==> config.mk <==
export PLATFORM = asap7
export DESIGN_NAME = interp_seq_ctrl
export DESIGN_NICKNAME = d
export VERILOG_FILES = /design/src/rtl/chest_interp_pkg.sv /design/src/rtl/interp_acc.sv /design/src/rtl/interp_seq_ctrl.sv
export SDC_FILE = /design/constraint.sdc
export NUM_CORES = 1
export LEC_CHECK = 0
export BUFFER_PORTS_ARGS = -buffer_cell BUFx2_ASAP7_75t_R
export CORE_AREA = 1 1 13.7 13.9
export CORNER = BC
export DETAILED_ROUTE_END_ITERATION = 8
export DIE_AREA = 0 0 14.7 14.9
export PLACE_DENSITY = 0.92
export SLEW_MARGIN = 20
export SYNTH_ARGS = -nofsm -noshare
export SYNTH_HDL_FRONTEND = slang
export SYNTH_SLANG_ARGS = --single-unit
export TNS_END_PERCENT = 100
==> constraint.sdc <==
# times in ps, capacitances in fF
create_clock -name clk -period 590 [get_ports clk]
set_clock_uncertainty 20 [all_clocks]
set_input_delay 118 -clock clk [delete_from_list [all_inputs] [get_ports clk]]
set_output_delay 118 -clock clk [all_outputs]
set_load 3 [all_outputs]
==> src/rtl/chest_interp_pkg.sv <==
// Shared definitions for the channel-estimation interpolation sequencer.
package chest_interp_pkg;

    localparam int unsigned IN_WIDTH_DEF  = 17;
    localparam int unsigned MUX_WIDTH_DEF = 19;
    localparam int unsigned ACC_WIDTH_DEF = 21;

    // Operand-mux select codes (the mux lives outside this block).
    localparam logic [2:0] SEL_E3   = 3'b000;
    localparam logic [2:0] SEL_2E3  = 3'b001;
    localparam logic [2:0] SEL_E4   = 3'b011;
    localparam logic [2:0] SEL_REGE = 3'b010;
    localparam logic [2:0] SEL_ONE  = 3'b110;
    localparam logic [2:0] SEL_4E1  = 3'b100;
    localparam logic [2:0] SEL_ZERO = 3'b111;

    typedef enum logic [2:0] {
        ST_IDLE = 3'd0,
        ST_A1   = 3'd1,
        ST_A2   = 3'd2,
        ST_A3   = 3'd3,
        ST_A4   = 3'd4,
        ST_B1   = 3'd5,
        ST_B2   = 3'd6,
        ST_B3   = 3'd7
    } state_e;

    // Operand each state asks the mux for.
    function automatic logic [2:0] sel_of_state(input state_e st);
        logic [2:0] sel;
        case (st)
            ST_A1:   sel = SEL_4E1;
            ST_A2:   sel = SEL_2E3;
            ST_A3:   sel = SEL_E3;
            ST_A4:   sel = SEL_E4;
            ST_B1:   sel = SEL_REGE;
            ST_B2:   sel = SEL_E3;
            ST_B3:   sel = SEL_ONE;
            default: sel = SEL_ZERO;
        endcase
        return sel;
    endfunction

endpackage

==> src/rtl/interp_acc.sv <==
// Signed accumulator with clear/load/add and combinational >>>3 / >>>1 taps of acc+operand.
module interp_acc
    import chest_interp_pkg::*;
#(
    parameter int unsigned IN_WIDTH  = IN_WIDTH_DEF,
    parameter int unsigned MUX_WIDTH = MUX_WIDTH_DEF,
    parameter int unsigned ACC_WIDTH = ACC_WIDTH_DEF
) (
    input  logic                        clk,
    input  logic                        rst,
    input  logic                        clr_i,
    input  logic                        load_i,
    input  logic                        add_i,
    input  logic signed [MUX_WIDTH-1:0] operand_i,
    output logic signed [IN_WIDTH-1:0]  y0_c_o,
    output logic signed [IN_WIDTH-1:0]  y1_c_o
);

    logic signed [ACC_WIDTH-1:0] acc_q;
    logic signed [ACC_WIDTH-1:0] acc_d;
    logic signed [ACC_WIDTH-1:0] op_ext;
    logic signed [ACC_WIDTH-1:0] sum_c;

    assign op_ext = ACC_WIDTH'(operand_i);
    assign sum_c  = acc_q + op_ext;
    assign y0_c_o = IN_WIDTH'(sum_c >>> 3);
    assign y1_c_o = IN_WIDTH'(sum_c >>> 1);

    // Next accumulator value; clear has priority over load over add.
    always_comb begin
        acc_d = acc_q;
        if (clr_i) begin
            acc_d = '0;
        end else if (load_i) begin
            acc_d = op_ext;
        end else if (add_i) begin
            acc_d = sum_c;
        end
    end

    // Accumulator register.
    always_ff @(posedge clk) begin
        if (rst) begin
            acc_q <= '0;
        end else begin
            acc_q <= acc_d;
        end
    end

endmodule

==> src/rtl/interp_seq_ctrl.sv <==
// Sequencer for one I or Q rail: y0 = (4E1+3E3+E4)>>>3, y1 = (y0+E3+1)>>>1.
module interp_seq_ctrl
    import chest_interp_pkg::*;
#(
    parameter int unsigned IN_WIDTH  = IN_WIDTH_DEF,
    parameter int unsigned MUX_WIDTH = MUX_WIDTH_DEF,
    parameter int unsigned ACC_WIDTH = ACC_WIDTH_DEF
) (
    input  logic                        clk,
    input  logic                        rst,
    input  logic                        in_valid,
    output logic                        in_ready,
    input  logic signed [IN_WIDTH-1:0]  E1_in,
    input  logic signed [IN_WIDTH-1:0]  E3_in,
    input  logic signed [IN_WIDTH-1:0]  E4_in,
    output logic signed [IN_WIDTH-1:0]  E1,
    output logic signed [IN_WIDTH-1:0]  E3,
    output logic signed [IN_WIDTH-1:0]  E4,
    output logic signed [IN_WIDTH-1:0]  reg_E,
    output logic [2:0]                  sel_b,
    input  logic signed [MUX_WIDTH-1:0] add2_b,
    output logic signed [IN_WIDTH-1:0]  y_out,
    output logic                        out_valid,
    output logic                        out_idx
);

    state_e                     state_q, state_d;
    logic [2:0]                 sel_q, sel_d;
    logic                       in_ready_q, in_ready_d;
    logic signed [IN_WIDTH-1:0] e1_q, e1_d, e3_q, e3_d, e4_q, e4_d;
    logic signed [IN_WIDTH-1:0] rege_q, rege_d;
    logic signed [IN_WIDTH-1:0] y_q, y_d;
    logic                       out_valid_q, out_valid_d;
    logic                       out_idx_q, out_idx_d;
    logic                       acc_clr_c, acc_load_c, acc_add_c;
    logic signed [IN_WIDTH-1:0] y0_c, y1_c;

    interp_acc #(
        .IN_WIDTH  (IN_WIDTH),
        .MUX_WIDTH (MUX_WIDTH),
        .ACC_WIDTH (ACC_WIDTH)
    ) u_acc (
        .clk       (clk),
        .rst       (rst),
        .clr_i     (acc_clr_c),
        .load_i    (acc_load_c),
        .add_i     (acc_add_c),
        .operand_i (add2_b),
        .y0_c_o    (y0_c),
        .y1_c_o    (y1_c)
    );

    // Next-state, accumulator control and registered-output next values.
    always_comb begin
        state_d     = state_q;
        e1_d        = e1_q;
        e3_d        = e3_q;
        e4_d        = e4_q;
        rege_d      = rege_q;
        y_d         = y_q;
        out_valid_d = 1'b0;
        out_idx_d   = out_idx_q;
        acc_clr_c   = 1'b0;
        acc_load_c  = 1'b0;
        acc_add_c   = 1'b0;
        case (state_q)
            ST_IDLE: begin
                if (in_valid) begin
                    e1_d      = E1_in;
                    e3_d      = E3_in;
                    e4_d      = E4_in;
                    acc_clr_c = 1'b1;
                    state_d   = ST_A1;
                end
            end
            ST_A1: begin
                acc_add_c = 1'b1;
                state_d   = ST_A2;
            end
            ST_A2: begin
                acc_add_c = 1'b1;
                state_d   = ST_A3;
            end
            ST_A3: begin
                acc_add_c = 1'b1;
                state_d   = ST_A4;
            end
            ST_A4: begin
                y_d         = y0_c;
                rege_d      = y0_c;
                out_valid_d = 1'b1;
                out_idx_d   = 1'b0;
                acc_clr_c   = 1'b1;
                state_d     = ST_B1;
            end
            ST_B1: begin
                acc_load_c = 1'b1;
                state_d    = ST_B2;
            end
            ST_B2: begin
                acc_add_c = 1'b1;
                state_d   = ST_B3;
            end
            ST_B3: begin
                y_d         = y1_c;
                out_valid_d = 1'b1;
                out_idx_d   = 1'b1;
                state_d     = ST_IDLE;
            end
            default: begin
                state_d = ST_IDLE;
            end
        endcase
        sel_d      = sel_of_state(state_d);
        in_ready_d = (state_d == ST_IDLE);
    end

    // State and output registers.
    always_ff @(posedge clk) begin
        if (rst) begin
            state_q     <= ST_IDLE;
            sel_q       <= SEL_ZERO;
            in_ready_q  <= 1'b1;
            e1_q        <= '0;
            e3_q        <= '0;
            e4_q        <= '0;
            rege_q      <= '0;
            y_q         <= '0;
            out_valid_q <= 1'b0;
            out_idx_q   <= 1'b0;
        end else begin
            state_q     <= state_d;
            sel_q       <= sel_d;
            in_ready_q  <= in_ready_d;
            e1_q        <= e1_d;
            e3_q        <= e3_d;
            e4_q        <= e4_d;
            rege_q      <= rege_d;
            y_q         <= y_d;
            out_valid_q <= out_valid_d;
            out_idx_q   <= out_idx_d;
        end
    end

    assign in_ready  = in_ready_q;
    assign sel_b     = sel_q;
    assign E1        = e1_q;
    assign E3        = e3_q;
    assign E4        = e4_q;
    assign reg_E     = rege_q;
    assign y_out     = y_q;
    assign out_valid = out_valid_q;
    assign out_idx   = out_idx_q;

endmodule

## Word-level counts from Yosys, hierarchy flattened

Index checks and enable logic that the tools add are counted.

- Register bits: 115
- Output and inout port bits: 91

- Add/subtract/negate cells: 1
- Equality and inequality tests: 14
- Multiplexer cells: 12
- Reduce and logical (&&, ||, !) cells: 9

Operators with widths:

| operator | count |
|---|---|
| 21-bit 2-to-1 mux | 2 |
| 17-bit one-hot mux with 2 select lines | 1 |
| 3-bit equality test, second input constant | 8 |
| 3-bit one-hot mux with 8 select lines | 1 |
| 21-bit by 19-bit adder with 21-bit output | 1 |
| 3-bit one-hot mux with 6 select lines | 1 |
| 3-bit by 2-bit equality test with 1-bit output, second input constant | 4 |
| 3-bit by 1-bit equality test with 1-bit output, second input constant | 2 |
| 3-bit zero test | 2 |
| 2-bit OR reduction | 3 |
| 1-bit 2-to-1 mux | 4 |
| 1-bit one-hot mux with 2 select lines | 2 |
| 2-bit nonzero test | 2 |
| 4-bit OR reduction | 1 |
| 3-bit 2-to-1 mux | 1 |
| 2-bit AND reduction | 1 |

## Depth between registers and ports, before layout

Gate-level depths: netlist of the first run.

- Depth after elaboration: 5
- Depth in mapped cells: 12
- Depth with buffers taken out: 12

## Cells and area by module

From an unflattened synthesis of the first run, not the netlist that was laid out.

- Cells, all modules: 712
- Area, all modules: 89.215 µm²

By module, submodules not included:

| module | times used | cells an instance | area an instance (µm²) | seq. area each (µm²) |
|---|---|---|---|---|
| interp_seq_ctrl | 1 | 403 | 54.252 | 27.410 |
| interp_acc | 1 | 309 | 34.963 | 5.832 |

## Least setup slack after synthesis of the first run

Ideal clock, no wire load.

- Path type: in2reg
- Start point: in add2_b[0]
- End point: reg y_q[15] (netlist: y_out[15])
- Library setup time: 15.2 ps
- Arrival: 342.0 ps
- Required time: 554.8 ps
- Path slack: 212.8 ps
- Cell stages on the path: 11
- Path buffers: 0
- Path through: AND2x2 -> FAx1 -> INVx1 -> AOI22x1 -> AO221x1 -> AOI211x1 -> OAI21x1 -> AO21x1 -> AO21x1 -> AND3x1 -> OA211x2

- Word-level cells in the longest chain between the ends: 2

RTL lines:

| element | RTL line | source |
|---|---|---|
| from (decl) | interp_seq_ctrl.sv:21 | `input logic signed [MUX_WIDTH-1:0] add2_b,` |
| 21-bit by 19-bit adder with 21-bit output | interp_acc.sv:25 | `assign sum_c = acc_q + op_ext;` |
| 17-bit one-hot mux with 2 select lines | interp_seq_ctrl.sv:66 | `case (state_q)` |
| to (signal assigned) | interp_seq_ctrl.sv:139 | `y_q <= y_d;` |
| to (decl) | interp_seq_ctrl.sv:32 | `logic signed [IN_WIDTH-1:0] y_q, y_d;` |

No other way between the ends.
A chain may end at the register's enable or synchronous reset.

## Worst setup path in the final report of the first run

- Start point: reg state_q[2]
- End point: reg u_acc.acc_q[8]

- Word-level cells in the longest chain between the ends: 4

RTL lines:

| element | RTL line | source |
|---|---|---|
| from (decl) | interp_seq_ctrl.sv:27 | `state_e state_q, state_d;` |
| from (signal assigned) | interp_seq_ctrl.sv:132 | `state_q <= state_d;` |
| 3-bit equality test (tied with other cells) | interp_seq_ctrl.sv:66 |  |
| 4-bit OR reduction (no line) | n/a |  |
| 1-bit 2-to-1 mux | interp_seq_ctrl.sv:66 |  |
| 2-bit nonzero test (no line) | n/a |  |
| to (signal assigned) | interp_acc.sv:44 | `acc_q <= '0;` |
| to (signal assigned) | interp_acc.sv:46 | `acc_q <= acc_d;` |
| to (decl) | interp_acc.sv:19 | `logic signed [ACC_WIDTH-1:0] acc_q;` |

Several ways; a longest one is shown, not always the timed one.

==> results of run 1 <==
critical path: stages, from the launching register on:
cell and delay (ps):
DFFHQNx1 57, INVx1 45, AND3x1 108, NOR2x1 28, AND3x1 20, AO21x1 16, OR2x2 16, AO32x1 21
AND2x2 14
registers in the layout (all words and copies together) (netlist names):
name         flops
E4              17
state_q          3
E3              17
sel_b            3
out_valid        1
y_out           17
E1              17
in_ready         1
reg_E           17
u_acc.acc_q     20
out_idx          1
cell families after synthesis:
kind of cell | Yosys count
XOR/XNOR | 35
AND/OR/NAND/NOR | 214
adder cells (fa/ha/maj) | 11
AO/OA/AOI/OAI | 222
flip-flops | 114
buffers and inverters | 187
through the flow:
stage	hold WS, ps	cell area [sq um]	util	power (mW)	worst slack, ps
finish	26.40	112.1	0.6989	1.043	225.0
global route	27.84	112.1	0.6989	1.068	215.5
CTS	26.04	112.1	0.6989	1.043	229.0
detailed placement	25.60	106.1	0.6618	0.6515	179.4
global placement	25.49	106.1	0.6618	0.6486	183.9
floorplan	23.14	95.09	-	0.6018	212.8
power breakdown:
group          internal (mW)  switching, mW
clock network          0.252          0.145
logic                  0.143          0.146
registers              0.335         0.0233
total                  0.729          0.314
layout make-up:
| type | instances | area share |
|---|---|---|
| clock buffers | 22 | 0.04411 |
| clock inverters | 10 | 0.008977 |
| inverters | 139 | 0.05490 |
| multi-input cells | 482 | 0.4628 |
| flip-flops and latches | 114 | 0.2966 |
| well taps | 94 | 0.02446 |
| repair buffers | 165 | 0.1081 |
final timing paths:
path,end,slack [ps],depth (start not counted)
max,u_acc.acc_q[8],225,8
max reg2reg,u_acc.acc_q[8],225,8
min,reg_E[13],26,2
min reg2reg,reg_E[13],26,2
per-layer routing:
metal,wire [um],part of all wire,up-vias
M1,-,-,2871
M2,742,0.37,3845
M3,920,0.46,552
M4,280,0.14,79
M5,71,0.035,0
M6,0,0,0
M7,0,0,-
layout by cell type (no fill, tap or decap), types with 8 or more instances in the layout:
cell	instances
DFFHQNx1	114
OR3x1	22
OA21x2	31
MAJx2	10
OA211x2	81
AOI21x1	15
BUFx10	16
OAI21x1	8
NOR2x1	24
INVx1	138
XNOR2x2	24
NAND2x1	89
AND3x1	24
AND2x2	43
AO21x1	42
BUFx2	163
XOR2x2	10
==> flow_metrics.py, run 1 <==
metrics = {
    "run_status": {
        "status": "finished clean",
    },
    "logic_synthesis": {
        "synthTopCellsByArea": "DFFHQNx1 (35%), OA211x2 (9.9%), NAND2x1 (8.2%)",
        "synthAdderAreaFrac": 0.01595,
        "yosysTopAreaCell": "DFFHQNx1",
        "syn_inst": 783,
        "yosysWarnings": 1,
        "synth_nets": 857,
        "synth_xor_area_frac": 0.05918,
        "synth_compound_area_frac": 0.2714,
        "synthSimpleGateAreaFrac": 0.1987,
        "synth_commonest_cells": "INVx1 (138), DFFHQNx1 (114), NAND2x1 (89)",
        "ys_types": 36,
        "synth_top_area_share": 0.3496,
        "synth_most_common_cell": "INVx1",
        "avgSynthCellArea_sq_um": 0.1214,
        "seq_area_frac_synth": 0.3496,
        "async_flop_share": 0,
        "ys_ff_latch": 114,
        "syn_area_sq_um": 95.09,
        "synth_comb_area_leader": "compound AO/OA/AOI/OAI gates",
        "synth-main-ff-cell": "DFFHQNx1",
    },
    "flow_run": {
        "max_cap_viol_count": 0,
    },
    "clock_tree": {
        "cts_repair_resize_count": 0,
        "cts_sinks": 114,
        "path_clk_slew_ps": 11,
        "htreeDepth": 4,
        "postCtsSetupRepairBufs": 0,
        "cts_tree": "built",
        "numCtsBuffers": 17,
        "clock_latency_ps": 62,
        "clockBufferDepth": 2,
        "root_buffer": "BUFx4",
        "cts_hold_buffers": 0,
    },
    "setup_path": {
        "critPathMaxFanout": 34,
        "critical_path_class": "register to register",
        "cp_data_arrival_time_ps": 402,
        "startpoint": "state_q[2]",
        "crit_path_start_kind": "register",
        "end_kind": "register",
        "cp.required_ps": 627,
        "timing.rr.start": "state_q[2]",
    },
    "grt": {
        "grt_overflow_total": 0,
        "m2_usage": 0.2628,
        "top_usage_layer": "M2",
        "grt_usage": 0.1115,
        "m3_usage": 0.2099,
        "grt_util_m4": 0.04190,
        "grt_pass1_vias": 6546,
        "grt_first_pass_wirelength_mm": 3.160,
        "grt_max_degree": 102,
    },
    "sta": {
        "period_needed_ps": 365.0,
        "relSlewSlack": 0.2939,
        "fmax_mhz": 2740,
        "fin_crit_sh": 0.6186,
        "final_max_slew_viol_count": 0,
        "tightest_slew_ps": 226.0,
        "rsz0062_at_grt": "false",
        "hold_violations": 0,
        "tns_ps": 0,
        "setup-violations-final": 0,
    },
    "die": {
        "io_pins": 164,
        "start_util": 0.5930,
        "die_area_sq_um": 219.0,
        "core_sq_um": 160.4,
        "die_w_um": 14.70,
        "rows": 47,
        "die_h_um": 14.90,
    },
    "route": {
        "routed_wl_mm": 2.015,
        "ant_nets": 0,
        "first_pass_iters": 4,
        "dr.first_iter.drc_count": 257,
        "drcViolationCount": 0,
        "wl_per_cell_um": 1.964,
        "vias": 7347,
        "via_per_inst": 7.161,
    },
    "power_and_ir_drop": {
        "powerDensity_nw_per_um2": 9310,
        "power_leakage_nw": 74.57,
        "vdd_drop_max_mv": 3.161,
    },
    "placed_design": {
        "port_buffers": 163,
        "place_inst": 994,
        "gp_congestion": 0.5551,
        "dp_hpwl_mm": 1.471,
    },
    "worst_hold_path": {
        "hp-start": "reg_E[13]",
        "hold_path_class": "register to register",
    },
    "finish": {
        "final_cells": 1026,
        "area_growth_pct": 17.85,
        "multiInputGateArea_sq_um": 51.86,
        "final-seq-area_sq_um": 33.24,
        "drive_above_1_share": 0.4453,
        "n_fill_cell": 755,
        "nNetsFinal": 993,
        "n_antenna_cell": 0,
    },
}
Note: power is estimated with default switching activity, not from simulation.
==> run 2: changes to the inputs <==
--- a/config.mk
+++ b/config.mk
@@ -5,12 +5,13 @@
 export SDC_FILE = /design/constraint.sdc
 export NUM_CORES = 1
 export LEC_CHECK = 0
+export ABC_AREA = 1
 export BUFFER_PORTS_ARGS = -buffer_cell BUFx2_ASAP7_75t_R
-export CORE_AREA = 1 1 13.7 13.9
+export CORE_AREA = 1 1 14.4 14.6
 export CORNER = BC
 export DETAILED_ROUTE_END_ITERATION = 8
-export DIE_AREA = 0 0 14.7 14.9
-export PLACE_DENSITY = 0.92
+export DIE_AREA = 0 0 15.4 15.6
+export PLACE_DENSITY = 0.86
 export SLEW_MARGIN = 20
 export SYNTH_ARGS = -nofsm -noshare
 export SYNTH_HDL_FRONTEND = slang
==> constraint.sdc (replaced) <==
# times in ps, capacitances in fF
create_clock -name clk -period 380 [get_ports clk]
set_clock_uncertainty 20 [all_clocks]
set_input_delay 76 -clock clk [delete_from_list [all_inputs] [get_ports clk]]
set_output_delay 76 -clock clk [all_outputs]
set_load 3 [all_outputs]
==> flow_metrics.py, run 2 <==
metrics = {
    "power_and_ir_drop": {
        "powerDensity_nw_per_um2": 13530,
        "totalPowerFinal_mw": 1.586,
        "vdd_drop_max_mv": 4.545,
        "power_leakage_nw": 75.73,
    },
    "grt": {
        "grt_pass1_vias": 7137,
        "grt_first_pass_wirelength_mm": 3.463,
        "grt_overflow_total": 0,
        "grt_max_degree": 56,
        "grt_usage": 0.1104,
    },
    "placed_design": {
        "dp_hpwl_mm": 1.626,
        "place_inst": 1050,
        "port_buffers": 163,
        "placedInstanceArea_sq_um": 110.4,
        "dp_slack_ps": 74.11,
        "gp_congestion": 0.5709,
    },
    "setup_path": {
        "critPathMaxFanout": 20,
        "path_buf_inv": 1,
        "slowest_stage": "INVx1",
        "cp_data_arrival_time_ps": 328,
        "crit_path_start_kind": "register",
        "critPathMaxStageDelay_ps": 64,
        "r2r_end": "u_acc.acc_q[0]",
        "reg2regPathDepth": 5,
        "path_delay_family": "compound AO/OA/AOI/OAI gates",
        "regToRegSetupSlack_ps": 89,
        "timing.rr.start": "state_q[0]",
        "worstPathCellList": "NOR2x1, AND2x2, INVx1, OA211x2, OA21x2",
        "critical_path_class": "register to register",
        "cp.required_ps": 417,
        "end_kind": "register",
    },
    "finish": {
        "drive_above_1_share": 0.3707,
        "final_util": 0.6511,
        "n_antenna_cell": 0,
        "fin_area_sq_um": 117.2,
        "final_cells": 1082,
        "largest_reg_flops": 20,
        "n_fill_cell": 877,
        "final_common_cell": "BUFx2",
        "top_register": "u_acc.acc_q",
        "final_cell_mix": "BUFx2 (163), INVx1 (162), DFFHQNx1 (114)",
        "nNetsFinal": 1043,
        "area_growth_pct": 19.09,
    },
    "route": {
        "via_per_inst": 7.105,
        "ant_nets": 0,
        "first_pass_iters": 4,
        "vias": 7688,
        "dr.first_iter.drc_count": 102,
        "wl_per_cell_um": 2.041,
        "routed_wl_mm": 2.208,
        "drcViolationCount": 0,
    },
    "sta": {
        "period_needed_ps": 290.6,
        "setup-violations-final": 0,
        "fin_crit_sh": 0.7647,
        "relSlewSlack": 0.4941,
        "whs_ps": 20.95,
        "final_max_slew_viol_count": 0,
        "rsz0062_at_grt": "false",
        "setup_ws_ps": 89.41,
        "fmax_mhz": 3441,
        "hold_violations": 0,
        "tightest_slew_ps": 161.9,
        "tns_ps": 0,
    },
    "logic_synthesis": {
        "synth-main-ff-cell": "DFFHQNx1",
        "yosysTopAreaCell": "DFFHQNx1",
        "ys_types": 33,
        "synthTopCellsByArea": "DFFHQNx1 (34%), AOI21x1 (7.9%), INVx1 (7.2%)",
        "yosysWarnings": 1,
        "syn_area_sq_um": 98.44,
        "avgSynthCellArea_sq_um": 0.1192,
        "synth_commonest_cells": "INVx1 (162), DFFHQNx1 (114), AOI21x1 (67)",
        "synth_top_area_share": 0.3377,
        "synth_most_common_cell": "INVx1",
        "seq_area_frac_synth": 0.3377,
        "ys_ff_latch": 114,
        "synth_nets": 900,
        "async_flop_share": 0,
        "syn_inst": 826,
    },
    "worst_hold_path": {
        "hold_depth": 3,
        "hp-start": "add2_b[18]",
        "min_to": "u_acc.acc_q[19]",
        "hold_path_class": "primary input to register",
    },
    "clock_tree": {
        "cts_hold_buffers": 0,
        "cts_sinks": 114,
        "clockBufferDepth": 2,
        "cts_repair_resize_count": 0,
        "postCtsSetupRepairBufs": 0,
        "htreeDepth": 4,
        "cts_tree": "built",
        "numCtsBuffers": 17,
        "path_clk_slew_ps": 12,
        "clock_latency_ps": 62,
        "root_buffer": "BUFx4",
    },
    "die": {
        "rows": 50,
        "core_sq_um": 180.1,
        "die_area_sq_um": 240.2,
        "io_pins": 164,
        "start_util": 0.5467,
        "die_w_um": 15.40,
        "die_h_um": 15.60,
    },
    "flow_run": {
        "max_cap_viol_count": 0,
    },
    "run_status": {
        "status": "finished clean",
    },
}
## run 2: cell families (layout without fill, tap and decap cells)
| group | Yosys count | in the layout | synth area share |
|---|---|---|---|
| AND/OR/NAND/NOR | 202 | 202 | 0.1967 |
| flip-flops | 114 | 114 | 0.3377 |
| AO/OA/AOI/OAI | 247 | 247 | 0.2830 |
| buffers and inverters | 224 | 380 | 0.1189 |
| adder cells (fa/ha/maj) | 3 | 3 | 0.004739 |
| XOR/XNOR | 36 | 36 | 0.05895 |
## run 2: worst min-delay path, delay by kind of cell
family,cells,cell delay [ps]
AO/OA/AOI/OAI,2,21
buffers and inverters,1,15
## run 2: cell type report
cell class	instances	area, sq um	share of cell area
Multi-Input combinational cell	488	53.49	0.4563
Timing Repair Buffer	174	12.90	0.1101
Clock inverter	11	2.070	0.01766
Inverter	174	7.815	0.06666
Clock buffer	21	4.797	0.04092
Tap cell	100	2.916	0.02487
Sequential cell	114	33.24	0.2835
## run 2: where the power goes
| group | internal (mW) | switching [mW] | leakage, nW |
|---|---|---|---|
| Combinational | 0.179 | 0.248 | 51.6 |
| Sequential | 0.510 | 0.0219 | 18.5 |
| Clock | 0.385 | 0.243 | 5.67 |
| Total | 1.07 | 0.513 | 75.7 |
## run 2: how the worst max path moves through the flow
stage                     slack [ps]         endpoint       start  cells after the start
after floorplan                   99  u_acc.acc_q[10]   add2_b[0]                     11
after global placement            76  u_acc.acc_q[10]   add2_b[0]                     12
after detailed placement          74  u_acc.acc_q[10]   add2_b[0]                     12
after CTS                         94   u_acc.acc_q[0]  state_q[0]                      5
after global routing              82   u_acc.acc_q[0]  state_q[0]                      5
final                             89   u_acc.acc_q[0]  state_q[0]                      5
## run 2: per-layer routing
layer / vias up / GRT usage / wire length [um]
M6: 0 / 0 / 0
M2: 4041 / 0.2429 / 795
M7: - / 0 / 0
M4: 137 / 0.04943 / 282
M5: 4 / 0.03782 / 105
M3: 522 / 0.2109 / 1023
M1: 2984 / - / -
==> run 3: changes to the inputs <==
==> constraint.sdc (replaced) <==
# times in ps, capacitances in fF
create_clock -name clk -period 280 [get_ports clk]
set_clock_uncertainty 20 [all_clocks]
set_input_delay 56 -clock clk [delete_from_list [all_inputs] [get_ports clk]]
set_output_delay 56 -clock clk [all_outputs]
set_load 3 [all_outputs]
==> flow_metrics.py, run 3 (synthesized netlist as in run 2, its figures left out) <==
metrics = {
    "run_status": {
        "status": "finished clean",
    },
    "die": {
        "die_w_um": 15.40,
        "start_util": 0.5467,
        "die_area_sq_um": 240.2,
        "io_pins": 164,
        "die_h_um": 15.60,
        "core_sq_um": 180.1,
        "rows": 50,
    },
    "finish": {
        "final_common_cell": "BUFx2",
        "final_util": 0.6589,
        "top_register": "u_acc.acc_q",
        "area_growth_pct": 20.53,
        "n_antenna_cell": 0,
        "fin_area_sq_um": 118.7,
        "nNetsFinal": 1057,
        "largest_reg_flops": 20,
        "final_cell_mix": "BUFx2 (165), INVx1 (162), DFFHQNx1 (114)",
        "drive_above_1_share": 0.3795,
        "final-seq-area_sq_um": 33.24,
        "multiInputGateArea_sq_um": 53.49,
        "n_fill_cell": 894,
    },
    "setup_path": {
        "path_buf_inv": 1,
        "cp.required_ps": 308,
        "r2r_end": "y_out[9]",
        "critical_path_class": "register to register",
        "slowest_stage": "DFFHQNx1",
        "crit_path_start_kind": "register",
        "path_delay_family": "compound AO/OA/AOI/OAI gates",
        "reg2regPathDepth": 10,
        "timing.rr.start": "u_acc.acc_q[0]",
        "regToRegSetupSlack_ps": 23,
        "critPathMaxFanout": 4,
        "cp_data_arrival_time_ps": 285,
        "worstPathCellList": "NOR2x1, FAx1, BUFx3, NOR2x1, OAI21x1, OAI21x1, AO21x1, XOR2x2, NAND2x1, AOI21x1",
        "critPathMaxStageDelay_ps": 48,
        "end_kind": "register",
    },
    "placed_design": {
        "dp_hpwl_mm": 1.657,
        "gp_congestion": 0.5608,
        "placedInstanceArea_sq_um": 111.7,
        "port_buffers": 163,
    },
    "power_and_ir_drop": {
        "p_seq_frac": 0.334,
        "intPower_mw": 1.459,
        "powerDensity_nw_per_um2": 18180,
        "swShare": 0.3235,
        "power_switching_mw": 0.6977,
        "clkPwrFrac": 0.390,
        "totalPowerFinal_mw": 2.157,
        "power_leakage_nw": 77.16,
        "vdd_drop_max_mv": 6.980,
        "comb_power_share": 0.276,
    },
    "sta": {
        "whs_ps": 4.987,
        "relSlewSlack": 0.6690,
        "rsz0062_at_grt": "false",
        "fmax_mhz": 3894,
        "tightest_slew_ps": 105.9,
        "setup-violations-final": 0,
        "period_needed_ps": 256.8,
        "tns_ps": 0,
        "hold_violations": 0,
        "final_max_slew_viol_count": 0,
        "fin_crit_sh": 0.9173,
    },
    "worst_hold_path": {
        "hold_depth": 3,
        "hold_path_class": "primary input to register",
        "min_to": "in_ready",
        "hp-start": "in_valid",
    },
    "clock_tree": {
        "root_buffer": "BUFx4",
        "cts_tree": "built",
        "htreeDepth": 4,
        "postCtsSetupRepairBufs": 0,
        "clockBufferDepth": 2,
        "cts_sinks": 114,
        "clock_latency_ps": 61,
        "path_clk_slew_ps": 12,
        "numCtsBuffers": 17,
    },
    "route": {
        "vias": 7688,
        "dr.first_iter.drc_count": 159,
        "first_pass_iters": 4,
        "ant_nets": 0,
        "routed_wl_mm": 2.223,
        "wl_per_cell_um": 2.028,
        "drcViolationCount": 0,
        "via_per_inst": 7.015,
    },
    "grt": {
        "grt_pass1_vias": 7188,
        "grt_usage": 0.1120,
        "grt_overflow_total": 0,
        "grt_max_degree": 53,
        "grt_first_pass_wirelength_mm": 3.523,
    },
    "flow_run": {
        "max_cap_viol_count": 0,
    },
}
-- run 3: worst register-to-register path, delay by kind of cell (launching register included) --
| family | cells | stage delay [ps] |
|---|---|---|
| buffers and inverters | 1 | 20 |
| AO/OA/AOI/OAI | 4 | 59 |
| XOR/XNOR | 1 | 29 |
| flip-flops | 1 | 48 |
| AND/OR/NAND/NOR | 3 | 42 |
| adder cells (fa/ha/maj) | 1 | 25 |
-- run 3: area by class of cell --
type                       count  share of cell area
clock buffer                  21             0.03969
timing repair buffer         188              0.1213
multi-input combinational    488              0.4508
sequential                   114              0.2802
clock inverter                11             0.01757
inverter                     174             0.06586
tap                          100             0.02458
-- run 3: timing repair --
item,in CTS,in global routing
gates resized for setup,0,0
endpoints found under the hold margin,8,0
hold buffers,2,0
-- run 3: stage by stage --
stage          std cells  worst slack [ps]
5_1_grt             1096             16.31
3_3_place_gp        1062             10.01
3_5_place_dp        1062             8.254
2_1_floorplan        826             19.48
4_1_cts             1096             25.16
6_report            1096             23.17
-- run 3: layer usage --
layer | wire length (um) | GRT usage | vias up
M1 | - | - | 3012
M2 | 775 | 0.2447 | 4025
M3 | 1067 | 0.2216 | 528
M4 | 284 | 0.04685 | 123
M5 | 94 | 0.03392 | 0
M6 | 0 | 0 | 0
M7 | 0 | 0 | -
-- run 3: power groups by stage --
stage / sequential [mW] / clock [mW] / combinational (mW)
after floorplan: 0.733 / 0 / 0.477
after global placement: 0.738 / 0 / 0.586
after detailed placement: 0.738 / 0 / 0.589
after CTS: 0.720 / 0.847 / 0.593
after global routing: 0.722 / 0.867 / 0.617
final: 0.720 / 0.842 / 0.595
-- run 3: how the worst max path moves through the flow --
stage / startpoint / to / slack (ps) / cells after the start
2_1_floorplan: add2_b[0] / u_acc.acc_q[10] / 19 / 11
3_3_place_gp: add2_b[0] / reg_E[9] / 10 / 12
3_5_place_dp: add2_b[0] / reg_E[9] / 8 / 12
4_1_cts: u_acc.acc_q[0] / y_out[9] / 25 / 10
5_1_grt: u_acc.acc_q[0] / y_out[9] / 16 / 10
6_report: u_acc.acc_q[0] / y_out[9] / 23 / 10
